File: src/rtl/rob_pkg.sv
// Shared ROB types: entry layout {ready, rd, value}, commit FSM states and default widths.
// Used by the ROB FIFO, issue, rename and commit logic alike.
`ifndef XLEN
`define XLEN 32
`endif
`ifndef REG_ADDR_WIDTH
`define REG_ADDR_WIDTH 5
`endif

package rob_pkg;

    localparam int unsigned DEF_XLEN   = `XLEN;
    localparam int unsigned DEF_REG_AW = `REG_ADDR_WIDTH;
    localparam int unsigned ROB_AW     = 3;

    typedef struct packed {
        logic                  ready;
        logic [DEF_REG_AW-1:0] rd;
        logic [DEF_XLEN-1:0]   value;
    } rob_entry_t;

    typedef enum logic [1:0] {
        StRun,
        StFlush,
        StDone
    } commit_state_t;

endpackage

File: src/rtl/rob_commit_if.sv
// Commit-stage bus: ROB head read/pop, register-file and rename-table writes, flush
// handshake and performance counters. master = commit engine, slave = its surroundings.
interface rob_commit_if #(
    parameter int unsigned XLEN    = rob_pkg::DEF_XLEN,
    parameter int unsigned REG_AW  = rob_pkg::DEF_REG_AW,
    parameter int unsigned ROB_AW  = rob_pkg::ROB_AW,
    parameter int unsigned ENTRY_W = 1 + REG_AW + XLEN
);
    logic               rob_empty_i;
    logic [ENTRY_W-1:0] rob_head_i;
    logic               rob_head_en_o;
    logic [ROB_AW-1:0]  head_tag_o;
    logic               rf_wr_en_o;
    logic [REG_AW-1:0]  rf_wr_addr_o;
    logic [XLEN-1:0]    rf_wr_data_o;
    logic               rat_clr_en_o;
    logic [ROB_AW-1:0]  rat_clr_tag_o;
    logic               flush_i;
    logic               flush_done_o;
    logic [31:0]        retire_cnt_o;
    logic [31:0]        stall_cnt_o;

    modport master (
        input  rob_empty_i, rob_head_i, flush_i,
        output rob_head_en_o, head_tag_o, rf_wr_en_o, rf_wr_addr_o, rf_wr_data_o,
               rat_clr_en_o, rat_clr_tag_o, flush_done_o, retire_cnt_o, stall_cnt_o
    );

    modport slave (
        output rob_empty_i, rob_head_i, flush_i,
        input  rob_head_en_o, head_tag_o, rf_wr_en_o, rf_wr_addr_o, rf_wr_data_o,
               rat_clr_en_o, rat_clr_tag_o, flush_done_o, retire_cnt_o, stall_cnt_o
    );

endinterface

File: src/rtl/commit_perf_cnt.sv
// Retire and stall counters for the commit stage (32-bit, wrapping).
// Only built when COMMIT_PERF_CNT_EN is defined; otherwise this file is empty.
`ifdef COMMIT_PERF_CNT_EN
module commit_perf_cnt (
    input  logic        clk,
    input  logic        rst,
    input  logic        i_retire,
    input  logic        i_stall,
    output logic [31:0] o_retire_cnt,
    output logic [31:0] o_stall_cnt
);
    logic [31:0] r_retire_cnt;
    logic [31:0] r_stall_cnt;

    always_ff @(posedge clk or posedge rst) begin
        if (rst) begin
            r_retire_cnt <= '0;
            r_stall_cnt  <= '0;
        end else begin
            if (i_retire) r_retire_cnt <= r_retire_cnt + 32'd1;
            if (i_stall)  r_stall_cnt  <= r_stall_cnt + 32'd1;
        end
    end

    assign o_retire_cnt = r_retire_cnt;
    assign o_stall_cnt  = r_stall_cnt;
endmodule
`endif

File: src/rtl/rob_commit.sv
// In-order ROB retirement: pops a ready head, registers the rf/rat write, drains on flush.
// Optional perf counters are enabled with COMMIT_PERF_CNT_EN.
module rob_commit #(
    parameter int unsigned XLEN    = rob_pkg::DEF_XLEN,
    parameter int unsigned REG_AW  = rob_pkg::DEF_REG_AW,
    parameter int unsigned ROB_AW  = rob_pkg::ROB_AW,
    parameter int unsigned ENTRY_W = 1 + REG_AW + XLEN
) (
    input logic          clk,
    input logic          rst,
    rob_commit_if.master bus
);
    import rob_pkg::*;

    commit_state_t     r_state;
    commit_state_t     w_state_nxt;
    logic              w_head_ready;
    logic [REG_AW-1:0] w_head_rd;
    logic [XLEN-1:0]   w_head_value;
    logic              w_pop;
    logic              w_commit;
    logic              w_flush_done;

    logic [ROB_AW-1:0] r_head_tag;
    logic              r_rf_wr_en;
    logic [REG_AW-1:0] r_rf_wr_addr;
    logic [XLEN-1:0]   r_rf_wr_data;
    logic              r_rat_clr_en;
    logic [ROB_AW-1:0] r_rat_clr_tag;

    assign w_head_ready = bus.rob_head_i[ENTRY_W-1];
    assign w_head_rd    = bus.rob_head_i[XLEN +: REG_AW];
    assign w_head_value = bus.rob_head_i[XLEN-1:0];

    // A flush request in RUN wins over a ready head: nothing retires in that cycle.
    always_comb begin
        w_state_nxt  = r_state;
        w_pop        = 1'b0;
        w_commit     = 1'b0;
        w_flush_done = 1'b0;
        unique case (r_state)
            StRun: begin
                if (bus.flush_i) begin
                    w_state_nxt = StFlush;
                end else begin
                    w_commit = !bus.rob_empty_i && w_head_ready;
                    w_pop    = w_commit;
                end
            end
            StFlush: begin
                w_pop = !bus.rob_empty_i;
                if (bus.rob_empty_i) w_state_nxt = StDone;
            end
            StDone: begin
                w_flush_done = 1'b1;
                w_state_nxt  = StRun;
            end
            default: w_state_nxt = StRun;
        endcase
    end

    always_ff @(posedge clk or posedge rst) begin
        if (rst) begin
            r_state       <= StRun;
            r_head_tag    <= '0;
            r_rf_wr_en    <= 1'b0;
            r_rf_wr_addr  <= '0;
            r_rf_wr_data  <= '0;
            r_rat_clr_en  <= 1'b0;
            r_rat_clr_tag <= '0;
        end else begin
            r_state      <= w_state_nxt;
            r_rf_wr_en   <= w_commit && (w_head_rd != '0);
            r_rat_clr_en <= w_commit;
            if (w_pop) r_head_tag <= r_head_tag + ROB_AW'(1);
            if (w_commit) begin
                r_rf_wr_addr  <= w_head_rd;
                r_rf_wr_data  <= w_head_value;
                r_rat_clr_tag <= r_head_tag;
            end
        end
    end

    assign bus.rob_head_en_o = w_pop;
    assign bus.head_tag_o    = r_head_tag;
    assign bus.rf_wr_en_o    = r_rf_wr_en;
    assign bus.rf_wr_addr_o  = r_rf_wr_addr;
    assign bus.rf_wr_data_o  = r_rf_wr_data;
    assign bus.rat_clr_en_o  = r_rat_clr_en;
    assign bus.rat_clr_tag_o = r_rat_clr_tag;
    assign bus.flush_done_o  = w_flush_done;

`ifdef COMMIT_PERF_CNT_EN
    logic w_stall;
    assign w_stall = (r_state == StRun) && !bus.rob_empty_i && !w_head_ready;

    commit_perf_cnt u_perf (
        .clk          (clk),
        .rst          (rst),
        .i_retire     (w_commit),
        .i_stall      (w_stall),
        .o_retire_cnt (bus.retire_cnt_o),
        .o_stall_cnt  (bus.stall_cnt_o)
    );
`else
    assign bus.retire_cnt_o = '0;
    assign bus.stall_cnt_o  = '0;
`endif

endmodule
File: src/flat_wrapper.sv
// flat-port wrapper written by rule: the top's interface ports become plain ports
module rob_commit_flat import rob_pkg::*;
#(
    parameter int unsigned XLEN    = rob_pkg::DEF_XLEN,
    parameter int unsigned REG_AW  = rob_pkg::DEF_REG_AW,
    parameter int unsigned ROB_AW  = rob_pkg::ROB_AW,
    parameter int unsigned ENTRY_W = 1 + REG_AW + XLEN
)
  (clk, rst, bus_rob_empty_i, bus_rob_head_i, bus_flush_i, bus_rob_head_en_o, bus_head_tag_o, bus_rf_wr_en_o, bus_rf_wr_addr_o, bus_rf_wr_data_o, bus_rat_clr_en_o, bus_rat_clr_tag_o, bus_flush_done_o, bus_retire_cnt_o, bus_stall_cnt_o);
  rob_commit_if #(.XLEN(XLEN), .REG_AW(REG_AW), .ROB_AW(ROB_AW), .ENTRY_W(ENTRY_W)) bus_i ();
  input logic clk;
  input logic rst;
  input wire logic [$bits(bus_i.rob_empty_i)-1:0] bus_rob_empty_i;
  input wire logic [$bits(bus_i.rob_head_i)-1:0] bus_rob_head_i;
  input wire logic [$bits(bus_i.flush_i)-1:0] bus_flush_i;
  output wire logic [$bits(bus_i.rob_head_en_o)-1:0] bus_rob_head_en_o;
  output wire logic [$bits(bus_i.head_tag_o)-1:0] bus_head_tag_o;
  output wire logic [$bits(bus_i.rf_wr_en_o)-1:0] bus_rf_wr_en_o;
  output wire logic [$bits(bus_i.rf_wr_addr_o)-1:0] bus_rf_wr_addr_o;
  output wire logic [$bits(bus_i.rf_wr_data_o)-1:0] bus_rf_wr_data_o;
  output wire logic [$bits(bus_i.rat_clr_en_o)-1:0] bus_rat_clr_en_o;
  output wire logic [$bits(bus_i.rat_clr_tag_o)-1:0] bus_rat_clr_tag_o;
  output wire logic [$bits(bus_i.flush_done_o)-1:0] bus_flush_done_o;
  output wire logic [$bits(bus_i.retire_cnt_o)-1:0] bus_retire_cnt_o;
  output wire logic [$bits(bus_i.stall_cnt_o)-1:0] bus_stall_cnt_o;
  assign bus_i.rob_empty_i = bus_rob_empty_i;
  assign bus_i.rob_head_i = bus_rob_head_i;
  assign bus_i.flush_i = bus_flush_i;
  assign bus_rob_head_en_o = bus_i.rob_head_en_o;
  assign bus_head_tag_o = bus_i.head_tag_o;
  assign bus_rf_wr_en_o = bus_i.rf_wr_en_o;
  assign bus_rf_wr_addr_o = bus_i.rf_wr_addr_o;
  assign bus_rf_wr_data_o = bus_i.rf_wr_data_o;
  assign bus_rat_clr_en_o = bus_i.rat_clr_en_o;
  assign bus_rat_clr_tag_o = bus_i.rat_clr_tag_o;
  assign bus_flush_done_o = bus_i.flush_done_o;
  assign bus_retire_cnt_o = bus_i.retire_cnt_o;
  assign bus_stall_cnt_o = bus_i.stall_cnt_o;
  rob_commit #(.XLEN(XLEN), .REG_AW(REG_AW), .ROB_AW(ROB_AW), .ENTRY_W(ENTRY_W)) u_core (.clk(clk), .rst(rst), .bus(bus_i));
endmodule
File: config.mk
export PLATFORM = ihp-sg13g2
export DESIGN_NAME = rob_commit_flat
export DESIGN_NICKNAME = d
export VERILOG_FILES = /design/src/rtl/rob_pkg.sv /design/src/rtl/rob_commit_if.sv /design/src/rtl/commit_perf_cnt.sv /design/src/rtl/rob_commit.sv /design/src/flat_wrapper.sv
export SDC_FILE = /design/constraint.sdc
export NUM_CORES = 1
export LEC_CHECK = 0
export BUFFER_PORTS_ARGS = -buffer_cell sg13g2_buf_2
export CAP_MARGIN = 20
export CORE_ASPECT_RATIO = 1.5
export CORE_MARGIN = 24
export CORE_UTILIZATION = 40
export DETAILED_ROUTE_END_ITERATION = 7
export PLACE_DENSITY = 0.83
export SLEW_MARGIN = 20
export SYNTH_ARGS = -nofsm -noshare
export SYNTH_HDL_FRONTEND = slang
export SYNTH_SLANG_ARGS = --single-unit
File: constraint.sdc
create_clock -name clk -period 1.4 [get_ports clk]
set_input_delay 0.35 -clock clk [delete_from_list [all_inputs] [get_ports clk]]
set_output_delay 0.35 -clock clk [all_outputs]
set_load 0.02 [all_outputs]
# Yosys cells after proc, flatten, opt, wreduce, memory -nomap -nowiden
# Cells that the tools add are included.
dict set report word_totals {
  reg_bits 47
  in_bits 42
  out_inout_bits 111
  wordCells 25
}
dict set report op_classes {
  add_sub_neg 1
  eq_ne 4
  mux 7
  n_reduce_logical 6
}
# cell count
set op_table {}
lappend op_table {{nonzero test 5 bit} 1}
lappend op_table {{2-to-1 mux 2 bit} 2}
lappend op_table {{inequality test 2 bit, second input constant} 2}
lappend op_table {{one-hot mux 2 bit (2 select lines)} 1}
lappend op_table {{adder 3 x 1 -> 3 bit, second input constant} 1}
lappend op_table {{2-to-1 mux 1 bit} 3}
lappend op_table {{equality test 2 x 1 -> 1 bit, second input constant} 1}
lappend op_table {{equality test 2 bit, second input constant} 1}
lappend op_table {{logical AND 1 bit} 2}
lappend op_table {{zero test 2 bit} 1}
lappend op_table {{one-hot mux 1 bit (2 select lines)} 1}
lappend op_table {{AND reduction 2 bit} 1}
lappend op_table {{zero test 1 bit} 1}

# Longest topological paths before layout
# Gate-level depths: netlist of the first run.
dict set report logic_depth {
  word_depth 5
  depth_mapped 6
  depth_no_buf 4
}

# Worst setup path before layout of the first run
# No wires, ideal clock.
dict set report synth_path {
  path_type {input to register}
  start {in bus_rob_empty_i}
  end {reg u_core.r_head_tag[2], in the netlist u_core.bus.head_tag_o[2]}
  setup_ns 0.125
  arrival_time_ns 0.919
  required_time_ns 1.275
  setup_slack_ns 0.357
  stages 4
  n_path_buf 0
  path_cell_list {or2_1 -> a21oi_1 -> nand3_1 -> xnor2_1}
}
dict set report synth_via {
  elab_chain_cells 4
}
# item line_no
set synth_lines {}
lappend synth_lines {{from (decl)} flat_wrapper.sv:13} ;# input wire logic [$bits(bus_i.rob_empty_i)-1:0] bus_rob_empty_i;
lappend synth_lines {{zero test 1 bit (*)} {rob_commit.sv:46, rob_commit.sv:51}}
lappend synth_lines {{logical AND 1 bit} rob_commit.sv:46} ;# w_commit = !bus.rob_empty_i && w_head_ready;
lappend synth_lines {{2-to-1 mux 1 bit} rob_commit.sv:43} ;# if (bus.flush_i) begin
lappend synth_lines {{one-hot mux 1 bit (2 select lines) (*)} rob_commit.sv:41} ;# unique case (r_state)
lappend synth_lines {{named net bus_rob_head_en_o} flat_wrapper.sv:16} ;# output wire logic [$bits(bus_i.rob_head_en_o)-1:0] bus_rob_head_en_o;
lappend synth_lines {{to (signal assigned)} rob_commit.sv:75} ;# if (w_pop) r_head_tag <= r_head_tag + ROB_AW'(1);
lappend synth_lines {{to (decl)} rob_commit.sv:24} ;# logic [ROB_AW-1:0] r_head_tag;
# Mark *: on every way through the listed nets, which the timed path passes. The rest lies on a longest branch.
# A chain may end at the register's enable or synchronous reset.

# Worst setup path in the final report of the first run
dict set report layout_path {
  start {reg u_core.r_state[1]}
  end {out bus_rob_head_en_o}
}
dict set report layout_via {
  elab_chain_cells 2
  word_cells_on_any_way 3
  cone_classes {eq/ne: 1; mux: 1; reduce/logical: 1}
}
# item line_no
set layout_lines {}
lappend layout_lines {{from (decl)} rob_commit.sv:15} ;# commit_state_t r_state;
lappend layout_lines {{from (signal assigned)} rob_commit.sv:64} ;# r_state <= StRun;
lappend layout_lines {{from (signal assigned)} rob_commit.sv:72} ;# r_state <= w_state_nxt;
lappend layout_lines {{equality test 2 x 1 -> 1 bit or zero test 2 bit (tied branches)} rob_commit.sv:41}
lappend layout_lines {{one-hot mux 1 bit (2 select lines) (*)} rob_commit.sv:41}
lappend layout_lines {{to (decl)} flat_wrapper.sv:16}
# Mark *: on every way between the ends. The rest lies on a longest branch, timed or not.

==> results.yml, run 1 <==
cells_and_area:
  diodes: 0
  multi_input_comb_area_um2: 895
  layout-drive-gt1-share_pct: 36.9
  fill_cells: 525
  seq_area_um2: 2300
  syn_to_final_growth_pct: 23.3
  stdcell_area_um2: 4790
  finish.utilization_pct: 51.0
  finalNetCount: 330
  final_cells: 287
logic_synthesis:
  synth_top_cell_area_share_pct: 59.2
  synth_cell_type_count: 21
  synthFlopType: "dfrbpq_1"
  yosysTopAreaCell: "dfrbpq_1"
  synth_area_um2: 3890
  synthCells: 179
  syn-mean-instance-area_um2: 21.7
  synth_most_common_cell: "buf_1"
  ys_seq_area_share_pct: 59.2
  yosys_warnings: 1
  synth_seq_cells: 47
  synthTopCellsByCount: "buf_1, dfrbpq_1, mux2_1"
  synthTopCellsByArea: "dfrbpq_1, mux2_1, buf_1"
grt:
  antenna_found_initial: 0
  grt_max_degree: 9
  track_usage_pct: 5.52
  grt_pass1_wl_mm: 12.0
  grt_pass1_vias: 1481
  grt_overflow: 0
die:
  die_x_um: 128
  start_util_pct: 41.4
  die_y_um: 169
  io_pins: 153
  core_um2: 9390
  tap_cells: 0
  row_count: 31
  die-area_um2: 21700
setup_path:
  rrSetupSlack_ps: 400
  ff2ff_path_depth: 5
  reg2reg_from: "u_core.r_state[0]"
  arrival_ps: 760
  r2r-end: "u_core.bus.rf_wr_data_o[12]"
  required_ps: 1050
  startpoint: "u_core.r_state[1]"
  worst_setup_path_end_kind: "primary output"
  crit_type: "register to primary output"
  crit_fanout: 5
  cp-start-kind: "register"
placed_design:
  dpl_cell_area_um2: 4660
  hpwl_mm: 7.76
  place_congestion: 0.587
  io_buffers: 88
  place_inst: 277
clock_network:
  cts_max_path_buffers: 2
  tritoncts: "done"
  cts_resized: 0
  htreeDepth: 3
  root_buffer: "buf_4"
  postCtsSetupBuffers: 0
  path_clk_slew_ps: 50
  ctsHoldBuffers: 0
  cts_buffers: 9
  insertion_delay_ps: 230
  cts_sinks: 47
hold_path:
  whs_endpoint: "u_core.bus.rf_wr_addr_o[1]"
  hold_class: "register to register"
  holdPathStages: 2
  hold_start: "u_core.bus.rf_wr_addr_o[1]"
sta:
  fmax_mhz: 899
  setup_viol: 0
  slew_violations: 0
  period_minus_slack_ps: 1110
  setup_tns_ps: 0
  drv_fanout: 0
  rsz0062_at_grt: "no"
  worstMarginPinSlew_ps: 244
  hold_viol: 0
  maxSlewHeadroom_pct: 90.3
  finClkSkew_ps: 6.10
  post-route-period-util_pct: 79.5
routing:
  ant_nets: 0
  drtIter0Drc: 44
  firstDrtPassIters: 4
  num_vias: 1256
  wl_per_cell_um: 31.0
  finalWirelength_mm: 8.88
  drcViolationCount: 0
  via_per_inst: 4.38
job:
  drv_cap: 0
pwr:
  cellLeakagePower_nw: 319
  combPwrFrac_pct: 29.6
  intPower_w: 0.00357
  switchingPower_w: 0.00126
  vdd_drop_max_uv: 5480
  clkPwrFrac_pct: 10.6
  power_density_nw_per_um2: 1010
  seqPwrFrac_pct: 59.8
  switching_share_pct: 26.1
outcome:
  status: "finished, final reports clean"
[worst max path at each step]
stage | slack [ps] | cells past startpoint | end
floorplan | 20 | 1 | u_core.bus.head_tag_o[0]
global placement | 210 | 6 | u_core.bus.rf_wr_data_o[15]
detailed placement | 190 | 6 | u_core.bus.rf_wr_data_o[16]
CTS | 270 | 3 | bus_rob_head_en_o
global route | 220 | 3 | bus_rob_head_en_o
finish | 290 | 3 | bus_rob_head_en_o
[placed cells by master (no fill, tap or decap), types with 5 or more instances in the layout]
master    Yosys  final
buf_2         0     91
tielo         1     64
dfrbpq_1     47     47
mux2_1       39     39
buf_4         1     12
buf_1        64      8
inv_1         4      5
[worst max-delay path, stage by stage, from the launching register on]
cell and delay (ps):
dfrbpq_1 210, or2_1 110, a21oi_1 90, buf_2 120
[power groups by stage]
stage / sequential (W) / clock [W] / combinational (W)
finish: 0.00289 / 0.000514 / 0.00143
CTS: 0.00291 / 0.000523 / 0.00145
global placement: 0.00291 / 0 / 0.00143
floorplan: 0.00323 / 0 / 0.000527
detailed placement: 0.00293 / 0 / 0.00145
global route: 0.00295 / 0.000574 / 0.00153
[cells by family (layout without fill, tap and decap cells)]
kind of cell / Yosys count / in the layout / synth area share [%]
buf+inv: 73 / 118 / 17.6
xor+xnor: 3 / 3 / 1.12
compound gates: 3 / 3 / 0.700
simple gates: 13 / 13 / 2.99
flops: 47 / 47 / 59.2
mux: 39 / 39 / 18.2
other cells: 1 / 64 / 0.187
[stage by stage]
stage / setup slack [ps] / hold slack [ps] / total power [W]
floorplan: 21.0 / 258 / 0.00375
global placement: 213 / 278 / 0.00434
detailed placement: 193 / 283 / 0.00438
CTS: 270 / 294 / 0.00488
global route: 219 / 276 / 0.00506
finish: 288 / 295 / 0.00483
[per-layer routing]
layer,GRT usage (%),part of all wire [%],vias up,wire length (um)
Metal4,0,0.39,0,35
Metal5,0,0,-,0
Metal1,-,-,717,-
Metal2,13.4,52,533,4650
Metal3,9.11,47,6,4200
[sequential cells by signal, indices dropped and copies added (netlist names)]
register	flops
u_core.r_state	2
u_core.bus.rat_clr_en_o	1
u_core.bus.rat_clr_tag_o	3
u_core.bus.rf_wr_addr_o	5
u_core.bus.head_tag_o	3
u_core.bus.rf_wr_en_o	1
u_core.bus.rf_wr_data_o	32
[final cells by class]
cell class | count | area share, %
clock inverter | 1 | 0.114
sequential | 47 | 48.0
clock buffer | 9 | 2.73
multi-input combinational | 58 | 18.7
inverter | 4 | 0.454
timing repair buffer | 104 | 20.3
tie | 64 | 9.69
Note: power is estimated with default switching activity, not from simulation.
==> run 2, diff against run 1 <==
--- a/config.mk
+++ b/config.mk
@@ -9,9 +9,9 @@
 export CAP_MARGIN = 20
 export CORE_ASPECT_RATIO = 1.5
 export CORE_MARGIN = 24
-export CORE_UTILIZATION = 40
+export CORE_UTILIZATION = 44
 export DETAILED_ROUTE_END_ITERATION = 7
-export PLACE_DENSITY = 0.83
+export PLACE_DENSITY = 0.87
 export SLEW_MARGIN = 20
 export SYNTH_ARGS = -nofsm -noshare
 export SYNTH_HDL_FRONTEND = slang
==> constraint.sdc (replaced) <==
create_clock -name clk -period 1.1 [get_ports clk]
set_input_delay 0.275 -clock clk [delete_from_list [all_inputs] [get_ports clk]]
set_output_delay 0.275 -clock clk [all_outputs]
set_load 0.02 [all_outputs]
==> run 2 against run 1 <==
- sequential share of layout area fell by 0.68 points
- clock skew fell by 2.3 ps
- setup slack got worse by 230 ps
- critical path type unchanged
==> results.yml, run 2 (synthesized netlist as in run 1, its figures left out) <==
clock_network:
  cts_resized: 0
  insertion_delay_ps: 230
  postCtsSetupBuffers: 0
  path_clk_slew_ps: 50
  htreeDepth: 3
  cts_buffers: 9
  ctsHoldBuffers: 0
  cts_max_path_buffers: 2
  cts_sinks: 47
  root_buffer: "buf_4"
  tritoncts: "done"
pwr:
  cellLeakagePower_nw: 254
  power_density_nw_per_um2: 1270
  vdd_drop_max_uv: 9650
job:
  drv_cap: 0
die:
  die_y_um: 163
  core_um2: 8370
  tap_cells: 0
  row_count: 29
  die-area_um2: 20300
  start_util_pct: 46.5
  die_x_um: 125
  io_pins: 153
outcome:
  status: "finished, final reports clean"
placed_design:
  place_inst: 281
  io_buffers: 88
  place_congestion: 0.601
  hpwl_mm: 7.87
  dpl_cell_area_um2: 4720
cells_and_area:
  finalNetCount: 334
  stdcell_area_um2: 4860
  final_cells: 291
  multi_input_comb_area_um2: 900
  seq_area_um2: 2300
  diodes: 0
  layout-drive-gt1-share_pct: 37.8
  largest_reg_flops: 32
  layout_commonest_cell: "buf_2"
  fill_cells: 428
  syn_to_final_growth_pct: 25.1
  layout_common_cells: "buf_2, tielo, dfrbpq_1"
setup_path:
  arrival_ps: 770
  slowest_delay_ps: 210
  ff2ff_path_depth: 5
  cp-start-kind: "register"
  rrSetupSlack_ps: 170
  r2r-end: "u_core.bus.rf_wr_data_o[4]"
  reg2reg_from: "u_core.r_state[1]"
  crit_type: "register to primary output"
  startpoint: "u_core.r_state[1]"
  worst_setup_path_end_kind: "primary output"
  required_ps: 820
  path_cells: "or2_1 > a21oi_2 > buf_2"
  crit_path_top_delay_cell: "dfrbpq_1"
  crit_fanout: 5
grt:
  track_usage_pct: 6.04
  grt_max_degree: 9
  antenna_found_initial: 0
  grt_pass1_wl_mm: 12.4
  grt_pass1_vias: 1506
  grt_overflow: 0
routing:
  drt-metal2-wl_mm: 4.78
  routed.top_layer: "Metal4"
  drcViolationCount: 0
  num_vias: 1288
  metal3WireLength_mm: 4.15
  ant_nets: 0
  via_per_inst: 4.43
  firstDrtPassIters: 4
  wl_per_cell_um: 30.9
  drtIter0Drc: 92
  metal4_length_um: 54
  finalWirelength_mm: 8.98
hold_path:
  hold_class: "primary input to register"
  holdPathStages: 3
  hold_start: "bus_rob_head_i[33]"
  whs_endpoint: "u_core.bus.rf_wr_en_o"
sta:
  slew_violations: 0
  setup_tns_ps: 0
  post-route-period-util_pct: 94.7
  maxSlewHeadroom_pct: 91.7
  period_minus_slack_ps: 1040
  setup_viol: 0
  hold_viol: 0
  fmax_mhz: 960
  worstMarginPinSlew_ps: 208
  drv_fanout: 0
  finClkSkew_ps: 3.77
==> run 2: area by class of cell <==
cell class                 instances  area share (%)
clock buffer                       9            2.69
clock inverter                     1           0.112
inverter                           4           0.485
multi-input combinational         58            18.5
sequential                        47            47.4
tie                               64            9.55
timing repair buffer             108            21.3
==> run 2: through the flow <==
| stage | util [%] | setup WS (ps) | hold slack, ps | power (W) |
|---|---|---|---|---|
| after floorplan | - | 132 | 258 | 0.00478 |
| after global placement | 56.4 | 44.5 | 276 | 0.00554 |
| after detailed placement | 56.4 | 21.2 | 280 | 0.00558 |
| after CTS | 58.1 | 3.31 | 220 | 0.00624 |
| after global routing | 58.1 | -8.70 | 205 | 0.00647 |
| final | 58.1 | 58.4 | 227 | 0.00616 |
==> run 2: per-layer routing <==
| layer | global-route usage (%) | vias to the layer above |
|---|---|---|
| Metal1 | - | 728 |
| Metal2 | 15.3 | 554 |
| Metal3 | 9.57 | 6 |
| Metal4 | 0 | 0 |
| Metal5 | 0 | - |
==> run 2: worst max-delay path, delay by kind of cell (launching register included) <==
kind	cells	cell delay (ps)
flops	1	210
compound gates	1	80
buf+inv	1	120
simple gates	1	120
==> run 2: worst max path at each step <==
| stage | end | slack [ps] | depth (start not counted) |
|---|---|---|---|
| after global routing | bus_rob_head_en_o | -9 | 3 |
| after detailed placement | u_core.bus.rf_wr_data_o[5] | 20 | 6 |
| after global placement | u_core.bus.rf_wr_data_o[0] | 40 | 6 |
| final | bus_rob_head_en_o | 60 | 3 |
| after floorplan | u_core.bus.head_tag_o[2] | 130 | 4 |
| after CTS | bus_rob_head_en_o | 3 | 3 |
==> run 2: power breakdown <==
| group | internal (W) | switching, W |
|---|---|---|
| clock network | 0.000303 | 0.000338 |
| logic | 0.000861 | 0.000984 |
| registers | 0.00340 | 0.000277 |
| total | 0.00456 | 0.00160 |
==> run 3, diff against run 2 <==
--- a/config.mk
+++ b/config.mk
@@ -5,11 +5,12 @@
 export SDC_FILE = /design/constraint.sdc
 export NUM_CORES = 1
 export LEC_CHECK = 0
+export ABC_AREA = 1
 export BUFFER_PORTS_ARGS = -buffer_cell sg13g2_buf_2
 export CAP_MARGIN = 20
 export CORE_ASPECT_RATIO = 1.5
 export CORE_MARGIN = 24
-export CORE_UTILIZATION = 44
+export CORE_UTILIZATION = 45
 export DETAILED_ROUTE_END_ITERATION = 7
 export PLACE_DENSITY = 0.87
 export SLEW_MARGIN = 20
==> run 3 against run 2 <==
- non-clock buffer count rose by 13
- sequential power fell by 5%
- sequential share of layout area fell by 2.4 points
- setup slack got worse by 31 ps
- synthesized area rose by 3.9%
- die area rose by 1.1%
- clock skew fell by 0.95 ps
- combinational power fell by 10%
- utilization rose by 0.35 points
- worst hold slack got worse by 10 ps
- clock power barely moved
- synthesized cell count rose by 50%
==> results.yml, run 3 <==
outcome:
  status: "finished, final reports clean"
clock_network:
  cts_buffers: 9
  tritoncts: "done"
  cts_max_path_buffers: 2
  path_clk_slew_ps: 40
  cts_sinks: 47
  root_buffer: "buf_4"
  insertion_delay_ps: 230
  htreeDepth: 3
logic_synthesis:
  ys_seq_area_share_pct: 57.0
  synthFlopType: "dfrbpq_1"
  synthTopCellsByArea: "dfrbpq_1, buf_1, nand2_1"
  syn-mean-instance-area_um2: 15.1
  synth_seq_cells: 47
  synthCells: 268
  synth_most_common_cell: "buf_1"
  yosysTopAreaCell: "dfrbpq_1"
  synth_area_um2: 4040
  synthTopCellsByCount: "buf_1, nand2_1, dfrbpq_1"
  yosys_warnings: 1
  synth_top_cell_area_share_pct: 57.0
  synth_cell_type_count: 18
cells_and_area:
  layout-drive-gt1-share_pct: 29.4
  finalNetCount: 431
  finish.utilization_pct: 58.5
  layout_common_cells: "buf_2, tielo, nand2_1"
  fill_cells: 470
  final_cells: 388
  largest_reg_flops: 32
  syn_to_final_growth_pct: 26.9
  diodes: 0
  multi_input_comb_area_um2: 865
  layout_commonest_cell: "buf_2"
  seq_area_um2: 2300
die:
  tap_cells: 0
  io_pins: 153
  die_x_um: 125
  start_util_pct: 46.1
  row_count: 30
  die_y_um: 164
  core_um2: 8760
  die-area_um2: 20600
grt:
  grt_pass1_vias: 1847
  grt_max_degree: 9
  track_usage_pct: 6.47
  grt_pass1_wl_mm: 13.7
  antenna_found_initial: 0
  grt_overflow: 0
sta:
  period_minus_slack_ps: 1070
  finClkSkew_ps: 2.82
  post-route-period-util_pct: 97.5
  setup_viol: 0
  hold_viol: 0
  maxSlewHeadroom_pct: 92.8
  drv_fanout: 0
  worstMarginPinSlew_ps: 182
  slew_violations: 0
  fmax_mhz: 932
  rsz0062_at_grt: "yes"
setup_path:
  crit_type: "register to primary output"
  worst_setup_path_end_kind: "primary output"
  path_cells: "buf_1 > nand3b_1 > nand2_2 > buf_8"
  required_ps: 820
  slowest_delay_ps: 200
  crit_path_top_delay_cell: "dfrbpq_2"
  cp-start-kind: "register"
  crit_fanout: 2
  startpoint: "u_core.r_state[0]"
  arrival_ps: 800
  reg2reg_from: "u_core.r_state[1]"
routing:
  via_per_inst: 4.45
  num_vias: 1727
  drcViolationCount: 0
  finalWirelength_mm: 9.58
  ant_nets: 0
  firstDrtPassIters: 4
  drtIter0Drc: 73
  wl_per_cell_um: 24.7
pwr:
  clkPwrFrac_pct: 11.0
  cellLeakagePower_nw: 257
  combPwrFrac_pct: 28.7
  seqPwrFrac_pct: 60.3
  power_density_nw_per_um2: 1130
  intPower_w: 0.00419
  switchingPower_w: 0.00159
  switching_share_pct: 27.5
  vdd_drop_max_uv: 6130
job:
  drv_cap: 0
placed_design:
  io_buffers: 88
  place_inst: 374
  place_congestion: 0.591
  hpwl_mm: 8.37
hold_path:
  hold_class: "primary input to register"
  hold_start: "bus_rob_head_i[3]"
==> run 3: logic make-up after synthesis <==
| logic type | count (synthesis) | share of synthesized area (%) |
|---|---|---|
| buf+inv | 117 | 21.5 |
| simple gates | 60 | 11.4 |
| other cells | 1 | 0.180 |
| compound gates | 41 | 9.21 |
| xor+xnor | 2 | 0.719 |
| flops | 47 | 57.0 |
==> run 3: worst paths after layout <==
check                                              end  slack, ps  depth (start not counted)
max in group asynchronous   u_core.bus.rf_wr_data_o[8]        490                          4
min in group asynchronous  u_core.bus.rf_wr_data_o[15]        300                          2
setup / recovery                     bus_rob_head_en_o         30                          4
setup reg to reg           u_core.bus.rf_wr_data_o[30]        130                          8
hold / removal              u_core.bus.rf_wr_data_o[3]        220                          3
hold reg to reg             u_core.bus.rf_wr_data_o[8]        290                          2
==> run 3: layout make-up <==
class / instances / share of cell area, %
Inverter: 43 / 4.60
Clock buffer: 9 / 2.55
Sequential cell: 47 / 45.0
Timing Repair Buffer: 121 / 21.8
Multi-Input combinational cell: 103 / 16.9
Tie cell: 64 / 9.07
Clock inverter: 1 / 0.106
==> run 3: layer usage <==
metal / up-vias / wire (um) / GRT usage (%)
Metal5: - / 0 / 0
Metal4: 0 / 63 / 0
Metal1: 968 / - / -
Metal2: 736 / 5220 / 15.9
Metal3: 23 / 4300 / 10.6
==> run 3: repair_timing <==
item / 4_1_cts / 5_1_grt
resized for setup: 4 / 1
hold buffers: 0 / 0
pin swaps: 0 / 0
setup buffers: 4 / 1
setup endpoints to repair: 7 / 7
cloned: 0 / 0
hold endpoints to repair: 0 / 0
==> run 3: per-stage QoR <==
stage	power, W	TNS, ps	hold WS [ps]	cell area (um^2)	setup slack (ps)
floorplan	0.00443	0	298	4500	215
global placement	0.00510	0	276	4920	57.1
detailed placement	0.00517	-947	282	4930	-180
CTS	0.00583	0	207	5120	5.45
global route	0.00610	-63.1	191	5120	-63.1
finish	0.00579	0	217	5120	27.5
==> run 3: worst max-delay path, delay by kind of cell (launching register included) <==
kind	cells	cell delay [ps]
flip-flops	1	200
buffers and inverters	2	150
AND/OR/NAND/NOR	2	220
==> run 3: power by group through the flow <==
stage	Clock [W]	Combinational, W	Sequential [W]
6_report	0.000638	0.00166	0.00349
5_1_grt	0.000727	0.00182	0.00356
4_1_cts	0.000660	0.00167	0.00350
3_5_place_dp	0	0.00164	0.00352
3_3_place_gp	0	0.00159	0.00351
2_1_floorplan	0	0.000571	0.00386
